### config.mk
export PLATFORM = ihp-sg13g2
export DESIGN_NAME = mem_refill_arbiter
export DESIGN_NICKNAME = d
export VERILOG_FILES = /design/src/rtl/mem_refill_arbiter.sv
export SDC_FILE = /design/constraint.sdc
export NUM_CORES = 1
export LEC_CHECK = 0
export ABC_CLOCK_PERIOD_IN_PS = 1300
export BUFFER_PORTS_ARGS = -buffer_cell sg13g2_buf_2
export CAP_MARGIN = 20
export CORE_AREA = 18 18 530 533
export CTS_CLUSTER_SIZE = 5
export DETAILED_ROUTE_END_ITERATION = 6
export DIE_AREA = 0 0 548 551
export PLACE_DENSITY = 0.34
export SYNTH_ARGS = -nofsm -noshare
export SYNTH_HDL_FRONTEND = slang
export SYNTH_SLANG_ARGS = --single-unit
export TNS_END_PERCENT = 50
### constraint.sdc
create_clock -name clk -period 1.3 [get_ports clk]
set_clock_uncertainty 0.05 [all_clocks]
set_input_delay 0.26 -clock clk [delete_from_list [all_inputs] [get_ports clk]]
set_output_delay 0.26 -clock clk [all_outputs]
set_load 0.1 [all_outputs]
### src/rtl/mem_refill_arbiter.sv
`default_nettype none
// ============================================================================
// Module      : mem_refill_arbiter
// Description : Round-robin merge of N bank memory ports onto one memory port,
//               with an owner FIFO steering in-order responses back to banks.
// Revision    : 1.0 - initial release
// ============================================================================
module mem_refill_arbiter #(
    parameter int P_NUM_PORTS       = 4,
    parameter int P_MAX_OUTSTANDING = 4,
    parameter int P_REQ_W           = 175,
    parameter int P_RESP_W          = 145
) (
    input  logic                            clk,
    input  logic                            reset,
    input  logic [P_NUM_PORTS*P_REQ_W-1:0]  bank_memreq_msg,
    input  logic [P_NUM_PORTS-1:0]          bank_memreq_val,
    output logic [P_NUM_PORTS-1:0]          bank_memreq_rdy,
    output logic [P_NUM_PORTS*P_RESP_W-1:0] bank_memresp_msg,
    output logic [P_NUM_PORTS-1:0]          bank_memresp_val,
    input  logic [P_NUM_PORTS-1:0]          bank_memresp_rdy,
    output logic [P_REQ_W-1:0]              memreq_msg,
    output logic                            memreq_val,
    input  logic                            memreq_rdy,
    input  logic [P_RESP_W-1:0]             memresp_msg,
    input  logic                            memresp_val,
    output logic                            memresp_rdy
);

    localparam int c_PORT_W  = $clog2(P_NUM_PORTS);
    localparam int c_FIFO_AW = (P_MAX_OUTSTANDING > 1) ? $clog2(P_MAX_OUTSTANDING) : 1;
    localparam int c_CNT_W   = $clog2(P_MAX_OUTSTANDING + 1);

    localparam logic [c_CNT_W-1:0]   c_MAX_CNT   = c_CNT_W'(P_MAX_OUTSTANDING);
    localparam logic [c_FIFO_AW-1:0] c_LAST_IDX  = c_FIFO_AW'(P_MAX_OUTSTANDING - 1);
    localparam logic [c_PORT_W-1:0]  c_LAST_PORT = c_PORT_W'(P_NUM_PORTS - 1);
    localparam logic [c_PORT_W:0]    c_NUM_PORTS = (c_PORT_W + 1)'(P_NUM_PORTS);

    logic [c_PORT_W-1:0]  ptr_q,   ptr_d;
    logic [c_FIFO_AW-1:0] head_q,  head_d;
    logic [c_FIFO_AW-1:0] tail_q,  tail_d;
    logic [c_CNT_W-1:0]   count_q, count_d;
    logic [c_PORT_W-1:0]  owner_q [P_MAX_OUTSTANDING];

    logic [c_PORT_W-1:0]  w_grant;
    logic                 w_any_val;
    logic                 w_can_issue;
    logic                 w_nonempty;
    logic [c_PORT_W-1:0]  w_head_owner;
    logic                 w_req_fire;
    logic                 w_resp_fire;

    // Rotating priority scan starting at ptr_q, wrapping modulo the port count.
    always_comb begin : p_grant
        logic [c_PORT_W:0] v_idx;
        w_grant   = '0;
        w_any_val = 1'b0;
        v_idx     = '0;
        for (int i = 0; i < P_NUM_PORTS; i++) begin
            v_idx = {1'b0, ptr_q} + (c_PORT_W + 1)'(i);
            if (v_idx >= c_NUM_PORTS) begin
                v_idx = v_idx - c_NUM_PORTS;
            end
            if (!w_any_val && bank_memreq_val[v_idx[c_PORT_W-1:0]]) begin
                w_any_val = 1'b1;
                w_grant   = v_idx[c_PORT_W-1:0];
            end
        end
    end

    // Outputs are gated with reset so every val/rdy is low while it is asserted.
    assign w_can_issue  = reset && (count_q < c_MAX_CNT);
    assign w_nonempty   = reset && (count_q != '0);
    assign w_head_owner = owner_q[head_q];

    assign memreq_val   = w_can_issue && w_any_val;
    assign memreq_msg   = bank_memreq_msg[w_grant*P_REQ_W +: P_REQ_W];
    assign w_req_fire   = memreq_val && memreq_rdy;

    assign memresp_rdy  = w_nonempty && bank_memresp_rdy[w_head_owner];
    assign w_resp_fire  = memresp_val && memresp_rdy;

    assign bank_memresp_msg = {P_NUM_PORTS{memresp_msg}};

    always_comb begin
        bank_memreq_rdy  = '0;
        bank_memresp_val = '0;
        if (w_can_issue && memreq_rdy && w_any_val) begin
            bank_memreq_rdy[w_grant] = 1'b1;
        end
        if (memresp_val && w_nonempty) begin
            bank_memresp_val[w_head_owner] = 1'b1;
        end
    end

    always_comb begin
        ptr_d   = ptr_q;
        head_d  = head_q;
        tail_d  = tail_q;
        count_d = count_q;
        if (w_req_fire) begin
            ptr_d  = (w_grant == c_LAST_PORT) ? '0 : w_grant + 1'b1;
            tail_d = (tail_q == c_LAST_IDX) ? '0 : tail_q + 1'b1;
        end
        if (w_resp_fire) begin
            head_d = (head_q == c_LAST_IDX) ? '0 : head_q + 1'b1;
        end
        unique case ({w_req_fire, w_resp_fire})
            2'b10:   count_d = count_q + 1'b1;
            2'b01:   count_d = count_q - 1'b1;
            default: count_d = count_q;
        endcase
    end

    always_ff @(posedge clk or negedge reset) begin
        if (!reset) begin
            ptr_q   <= '0;
            head_q  <= '0;
            tail_q  <= '0;
            count_q <= '0;
            for (int i = 0; i < P_MAX_OUTSTANDING; i++) begin
                owner_q[i] <= '0;
            end
        end else begin
            ptr_q   <= ptr_d;
            head_q  <= head_d;
            tail_q  <= tail_d;
            count_q <= count_d;
            if (w_req_fire) begin
                owner_q[tail_q] <= w_grant;
            end
        end
    end

endmodule
`default_nettype wire

==> results.cfg, run 1 <==
[place]
io_buffers = 896
dp.cells = 1301
place.gp.congestion = 0.7037
dpl_cell_area_sq_mm = 0.02544
hpwl_microns = 170900

[cells_and_area]
drive_gt1_frac = 0.7766
final_cell_area_sq_mm = 0.02807
final_common_cell = buf_2
fin_nets = 2217
fillers = 19550
post_layout_nonfiller_instances = 1370
regArea_sq_um = 838.3
multiInputGateArea_sq_mm = 0.007586
layout_common_cells = 738 x buf_2, 251 x buf_16, 178 x mux4_1
area_growth_pct = 108.7

[drt]
remaining_drc_errors = 0
drt-vias-per-instance = 6.501
ant_nets = 0
wl_microns = 179100
first_iter_violations = 542
vias = 8906
dr.pass1.iters = 6
wire_per_inst_microns = 130.8

[critical_path]
cp.required_ns = 0.99
critPathLaunchType = flip-flop
reg2reg_slack_ns = -0.03
timing_worst_setup_path_type = flip-flop to output pin
end_kind = output pin
critPathMaxFanout = 8
crit_arrival_ns = 1.63

[flow_run]
drv_cap = 0

[floorplan]
taps = 0
chipHeight_microns = 551
ioPinCount = 1622
num_rows = 136
core_sq_mm = 0.2630
fp.dieW_microns = 548
die_area_sq_mm = 0.3019
start_util = 0.05115

[synthesis]
synth-seq-cells = 17
ys_seq_area_frac = 0.06190
synthCells = 896
netlist_area_sq_mm = 0.01345
ys_types = 29
synth_nets = 1753
ys_warn_count = 1
syn_area_per_cell_sq_um = 15.02

[clock_network]
cts_buffers = 5
cts_buffer_depth = 2
clkTransAtPathRegs_ns = 0.02
tritoncts = built
cts_max_level = 2
cts.sinks = 17
clockRootBuffer = buf_16
clk_latency_ns = 0.13

[pwr]
totalPowerFinal_mw = 34.43
power.static_leakage_nw = 15060
ir_worst_vdd_mv = 22.55
p_per_area_mw_per_mm2 = 1226

[global_route]
antenna_found_initial = 75
overflow = 0
grtUsageTotal = 0.07315
grt_max_degree = 9
grt_pass1_wl_microns = 203600
grt_pass1_vias = 9697

[outcome]
violations = setup timing
status = finished, violations left

[worst_hold_path]
min_path_type = flip-flop to flip-flop

[timing]
rsz0062_at_grt = yes
finalCritPeriodShare = 1.493
maxSlewHeadroom = 0.9023
finalSetupViolCount = 185
drv_fanout = 0
worst-slew-pin-transition_ns = 0.2450
fmax_mhz = 515.2
holdWs_ns = 0.2359
final.min_clock_period_ns = 1.941
slew_viol_final = 0
worst_slack_ns = -0.6411
hold_viol = 0
-- cell usage after synthesis --
cell type / instances / area [sq um]
buf_1: 580 / 4209
mux4_1: 178 / 6782
buf_8: 25 / 589.7
dfrbpq_1: 17 / 832.8
buf_2: 10 / 90.72
nor2_1: 10 / 72.58
buf_4: 9 / 130.6
nand2_1: 9 / 65.32
nor3_1: 9 / 81.65
o21ai_1: 8 / 72.58
inv_1: 6 / 32.66
xnor2_1: 6 / 87.09
mux2_1: 5 / 90.72
nand3_1: 5 / 45.36
a21o_1: 2 / 25.40
a21oi_1: 2 / 18.14
nand3b_1: 2 / 25.40
xor2_1: 2 / 29.03
a221oi_1: 1 / 14.52
and2_1: 1 / 9.072
and3_1: 1 / 12.70
buf_16: 1 / 45.36
nand2b_1: 1 / 9.072
nand2b_2: 1 / 14.52
nand4_1: 1 / 10.89
nor2b_1: 1 / 9.072
nor4_1: 1 / 10.89
nor4_2: 1 / 21.77
or4_1: 1 / 14.52
-- final cells by class --
class	instances	area share
Antenna cell	9	0.001745
Clock buffer	5	0.008079
Clock inverter	3	0.0005817
Inverter	6	0.001163
Multi-Input combinational cell	248	0.2702
Sequential cell	17	0.02986
Timing Repair Buffer	1082	0.6884
-- report_power, final --
group | switching [mW] | internal [mW]
registers | 0.112 | 0.963
clock network | 0.201 | 0.566
logic | 15.4 | 17.2
total | 15.7 | 18.7
-- registers in the layout, indices dropped and copies added, names as in the netlist --
signal	cells
count_q	3
head_q	2
owner_q	8
ptr_q	2
tail_q	2
-- logic make-up after synthesis --
logic type / synth area share
AND/OR/NAND/NOR: 0.02994
XOR/XNOR: 0.008631
AO/OA/AOI/OAI: 0.009710
flip-flops: 0.06190
multiplexers: 0.5109
buffers and inverters: 0.3790
-- worst max-delay path: stages (launching register included) --
cell and delay [ns]:
dfrbpq_2 0.20, nor2b_2 0.09, o21ai_1 0.12, and3_2 0.20
buf_1 0.09, buf_2 0.09, buf_8 0.10, buf_8 0.08
buf_16 0.07, mux4_1 0.30, buf_16 0.13
-- layer usage --
| layer | up-vias | routed length, microns | GRT usage |
|---|---|---|---|
| Metal1 | 3792 | - | - |
| Metal2 | 4576 | 80320 | 0.1476 |
| Metal3 | 452 | 93850 | 0.1379 |
| Metal4 | 86 | 4354 | 0.006635 |
| Metal5 | - | 615 | 0.001076 |
-- metrics by stage --
stage                     TNS, ns  setup slack, ns  utilization
after floorplan            -52.08          -0.3106            -
after CTS                 -106.26          -0.6822       0.1016
after global routing      -114.97          -0.7323       0.1067
after global placement    -110.95          -0.7485      0.09670
after detailed placement  -106.89          -0.7106      0.09670
final                      -94.26          -0.6411       0.1067
-- final timing paths --
path / startpoint / endpoint / depth (start not counted)
min in group asynchronous: reset / owner_q[3] / 2
worst max-delay path: ptr_q[1] / memreq_msg[22] / 10
worst min-delay path: owner_q[3] / owner_q[3] / 2
max in group asynchronous: reset / owner_q[7] / 3
worst max register to register: ptr_q[1] / ptr_q[1] / 10
worst min register to register: owner_q[3] / owner_q[3] / 2
-- what timing repair did --
item	4_1_cts	5_1_grt
setup endpoints to repair	192	195
gates resized for setup	75	101
pin swaps	3	10
setup buffers	22	41
hold buffers	0	0
(Power assumes the default switching activity.)
==> run 2, diff against run 1 <==
- RECOVER_POWER: unset -> 50
==> run 2 against run 1 <==
Compared with the run above:
- global-route usage did not move
- cell count up 1.1%
- clock power barely moved
- fmax about the same
- sequential cell count unchanged
- combinational power is essentially flat
- critical path type unchanged
- via count is 0.17% lower
- power hardly changed
- sequential power hardly changed
- the flow still finishes with violations (setup timing)
- setup slack worse by 0.00053 ns
- hold slack hardly changed
- die area stayed put
==> results.cfg, run 2 (synthesis gave the netlist of run 1 again) <==
[outcome]
status = finished, violations left
violations = setup timing

[global_route]
grt_pass1_vias = 9697
grtUsageTotal = 0.07315
grt_pass1_wl_microns = 203600
grt_max_degree = 9
antenna_found_initial = 75
overflow = 0

[cells_and_area]
fin_nets = 2217
layout_common_cells = 736 x buf_2, 251 x buf_16, 178 x mux4_1
fillers = 19560
drive_gt1_frac = 0.7752
final_cell_area_sq_mm = 0.02815
final_common_cell = buf_2
largest_registers = owner_q: 8 flops, count_q: 3 flops
multiInputGateArea_sq_mm = 0.007586
regArea_sq_um = 838.3
final_core_util = 0.1070
largest_reg_flops = 8
regMostFlops = owner_q
area_growth_pct = 109.3

[pwr]
power.static_leakage_nw = 15050
totalPowerFinal_mw = 34.42
p_per_area_mw_per_mm2 = 1223
ir_worst_vdd_mv = 22.59

[floorplan]
core_sq_mm = 0.2630
start_util = 0.05115
taps = 0
chipHeight_microns = 551
die_area_sq_mm = 0.3019
ioPinCount = 1622
fp.dieW_microns = 548
num_rows = 136

[drt]
wire_per_inst_microns = 129.3
top_layer_used = Metal5
metal3_length_microns = 93600
wl_microns = 179100
drt-vias-per-instance = 6.419
vias = 8891
ant_nets = 0
remaining_drc_errors = 0
first_iter_violations = 542
dr.pass1.iters = 6
wl_metal4_microns = 4994
wirelength_metal2_microns = 79670

[place]
place.gp.congestion = 0.7037
hpwl_microns = 170900
io_buffers = 896
dpl_cell_area_sq_mm = 0.02544

[timing]
hold_viol = 0
worst-slew-pin-transition_ns = 0.2452
finalCritPeriodShare = 1.494
slew_viol_final = 0
fmax_mhz = 515.0
holdWs_ns = 0.2359
rsz0062_at_grt = yes
tns_ns = -94.88
final.min_clock_period_ns = 1.942
finalSetupViolCount = 185
maxSlewHeadroom = 0.9022
drv_fanout = 0
worst_slack_ns = -0.6416

[critical_path]
critPathLaunchType = flip-flop
end_kind = output pin
cp.required_ns = 0.99
rr_worst_depth = 10
critPathMaxFanout = 8
timing_worst_setup_path_type = flip-flop to output pin
crit_arrival_ns = 1.63

[clock_network]
clkTransAtPathRegs_ns = 0.02
cts_buffers = 5
cts_max_level = 2
cts_buffer_depth = 2
clk_latency_ns = 0.13
tritoncts = built
ctsHoldBuffers = 0
cts.sinks = 17
clockRootBuffer = buf_16

[worst_hold_path]
whs_path_depth = 2
min_path_type = flip-flop to flip-flop

[flow_run]
drv_cap = 0
[run 2: cell count changes in the layout (fill, tap and decap cells not counted)]
cell,change
buf_1,+2
antennanp,+15
buf_2,-2
[run 2: metal layers]
layer   GRT usage  up-vias
Metal5   0.001076        -
Metal4   0.006635       92
Metal3     0.1379      424
Metal2     0.1476     4566
Metal1          -     3809
[run 2: what timing repair did]
item                                    4_1_cts  5_1_grt
pin swaps                                     3       10
endpoints found under the setup margin      192      195
endpoints found under the hold margin         0        0
resized for setup                            75      101
setup buffers                                22       41
[run 2: critical path, cell delays in order, from the launching register on]
cell and delay, ns:
dfrbpq_2 0.20, nor2b_2 0.10, o21ai_1 0.12, and3_2 0.20
buf_1 0.09, buf_2 0.09, buf_8 0.10, buf_8 0.08
buf_16 0.07, mux4_1 0.30, buf_16 0.13
[run 2: power breakdown]
group          switching [mW]  internal (mW)
clock                   0.201          0.566
combinational            15.4           17.2
sequential              0.113          0.963
total                    15.7           18.7
[run 2: final timing paths]
kind	slack, ns	startpoint	endpoint
min in group asynchronous	0.47	reset	owner_q[3]
hold / removal	0.24	owner_q[3]	owner_q[3]
setup / recovery	-0.64	ptr_q[1]	memreq_msg[22]
setup reg to reg	-0.03	ptr_q[1]	ptr_q[1]
max in group asynchronous	0.41	reset	owner_q[7]
hold reg to reg	0.24	owner_q[3]	owner_q[3]
[run 2: layout make-up]
cell class	instances	area share
Clock buffer	5	0.008056
Multi-Input combinational cell	248	0.2695
Sequential cell	17	0.02978
Clock inverter	3	0.0005800
Antenna cell	24	0.004640
Inverter	6	0.001160
Timing Repair Buffer	1082	0.6863
[run 2: stage by stage]
step                      setup WS, ns  std cells
after floorplan                -0.3106        896
after global placement         -0.7485       1301
after detailed placement       -0.7106       1301
after CTS                      -0.6822       1327
after global routing           -0.7323       1370
final                          -0.6416       1385
==> run 3, diff against run 2 <==
- PLACE_DENSITY: 0.34 -> unset
- PLACE_DENSITY_LB_ADDON: unset -> 0.2
==> run 3 against run 2 <==
Compared with the run above:
- the flow still finishes with violations (setup timing)
- utilization up 0.052 points
- critical path depth unchanged
- largest cell class unchanged
- clock power barely moved
==> results.cfg, run 3 (synthesis gave the netlist of run 1 again) <==
[clock_network]
cts_max_level = 2
cts_buffer_depth = 2
clockRootBuffer = buf_16
cts.sinks = 17
cts_buffers = 5
tritoncts = built
clkTransAtPathRegs_ns = 0.02
clk_latency_ns = 0.13

[cells_and_area]
regMostFlops = owner_q
final_common_cell = buf_2
largest_registers = owner_q: 8 flops, count_q: 3 flops
area_growth_pct = 110.3
multiInputGateArea_sq_mm = 0.007597
fillers = 19550
layout_common_cells = 728 x buf_2, 239 x buf_16, 178 x mux4_1
largest_reg_flops = 8
regArea_sq_um = 838.3
fin_nets = 2242
drive_gt1_frac = 0.7778
final_cell_area_sq_mm = 0.02829

[drt]
dr.pass1.iters = 4
vias = 8758
ant_nets = 0
metal3_length_microns = 78170
wire_per_inst_microns = 108.4
remaining_drc_errors = 0
wirelength_metal2_microns = 68400
drt-vias-per-instance = 6.292
first_iter_violations = 407
wl_microns = 150800
wl_metal4_microns = 4030

[floorplan]
taps = 0
num_rows = 136
die_area_sq_mm = 0.3019
chipHeight_microns = 551
fp.dieW_microns = 548
core_sq_mm = 0.2630
start_util = 0.05115
ioPinCount = 1622

[critical_path]
rr_worst_depth = 6
cp_num_buf_inv = 6
crit_top_cell = buf_16
reg2reg_from = head_q[0]
cp_cell_sequence = nor2b_2, a21o_1, a221oi_1, buf_2, buf_16, buf_8, buf_16, buf_8, mux4_1, buf_16
critPathMaxFanout = 8
cp.required_ns = 0.99
r2r-end = count_q[1]
end_kind = output pin
critical_path_depth = 10
worst_path_max_delay_cell = mux4_1
timing_worst_setup_path_type = flip-flop to output pin
critPathLaunchType = flip-flop
reg2reg_slack_ns = -0.08
critPathCapture = memreq_msg[19]
crit_arrival_ns = 1.57
critPathTopFamily = buffers and inverters
cp_slowest_stage_delay_ns = 0.26
critPathLaunch = ptr_q[1]

[global_route]
grtUsageTotal = 0.06144
grt_pass1_wl_microns = 176700
overflow = 0
grt_pass1_vias = 9782
antenna_found_initial = 27
grt_max_degree = 9

[timing]
slew_viol_final = 0
maxSlewHeadroom = 0.8911
fmax_mhz = 531.3
finalSetupViolCount = 187
worst_slack_ns = -0.5820
finalCritPeriodShare = 1.448
drv_fanout = 0
final.min_clock_period_ns = 1.882
rsz0062_at_grt = yes
worst-slew-pin-transition_ns = 0.2731
hold_viol = 0

[worst_hold_path]
min_path_type = flip-flop to flip-flop
whs_path_depth = 2

[outcome]
violations = setup timing
status = finished, violations left

[flow_run]
drv_cap = 0

[place]
hpwl_microns = 143100
io_buffers = 896
dpl_cell_area_sq_mm = 0.02600
place.gp.congestion = 0.6702

[pwr]
power.static_leakage_nw = 15050
totalPowerFinal_mw = 35.24
ir_worst_vdd_mv = 9.464
p_per_area_mw_per_mm2 = 1246
run 3: worst min-delay path by stage:
| stage | slack, ns | start | end |
|---|---|---|---|
| after floorplan | 0.21 | owner_q[2] | owner_q[2] |
| after global placement | 0.23 | owner_q[3] | owner_q[3] |
| after detailed placement | 0.24 | owner_q[3] | owner_q[3] |
| after CTS | 0.24 | owner_q[3] | owner_q[3] |
| after global routing | 0.26 | owner_q[3] | owner_q[3] |
| final | 0.24 | owner_q[3] | owner_q[3] |
run 3: area by class of cell:
cell class | count | share of cell area
Sequential cell | 17 | 0.02963
Inverter | 6 | 0.001154
Clock buffer | 5 | 0.008017
Multi-Input combinational cell | 248 | 0.2685
Clock inverter | 3 | 0.0005772
Timing Repair Buffer | 1107 | 0.6909
Antenna cell | 6 | 0.001154
run 3: worst min-delay path, cell delays in order (launching register included):
cell and delay, ns:
dfrbpq_1 0.18, nand2_1 0.04, o21ai_1 0.04
run 3: what timing repair did:
action                                  4_1_cts  5_1_grt
endpoints found under the hold margin         0        0
endpoints found under the setup margin      195      196
setup buffers                                17       35
hold buffers                                  0        0
resized for setup                            78       71
pin swaps                                     5        8
run 3: per-layer routing:
layer   share of wire  global-route usage  up-vias
Metal1              -                   -     3832
Metal5         0.0016           0.0003216        -
Metal3           0.52              0.1155      292
Metal2           0.45              0.1250     4600
Metal4          0.027            0.005760       34
run 3: metrics by stage:
| stage | utilization | worst slack (ns) | std cells | setup TNS (ns) | hold WS (ns) |
|---|---|---|---|---|---|
| floorplan | - | -0.3106 | 896 | -52.08 | 0.2123 |
| global placement | 0.09880 | -0.7421 | 1329 | -109.96 | 0.2304 |
| detailed placement | 0.09883 | -0.9258 | 1330 | -108.35 | 0.2351 |
| CTS | 0.1034 | -0.6762 | 1353 | -105.92 | 0.2400 |
| global route | 0.1075 | -0.7480 | 1391 | -117.55 | 0.2620 |
| finish | 0.1075 | -0.5820 | 1392 | -91.05 | 0.2367 |
run 3: power by group:
part           total [mW]  switching, mW  internal, mW
Sequential           1.08          0.114         0.963
Clock               0.778          0.198         0.566
Combinational        33.4           16.0          17.4
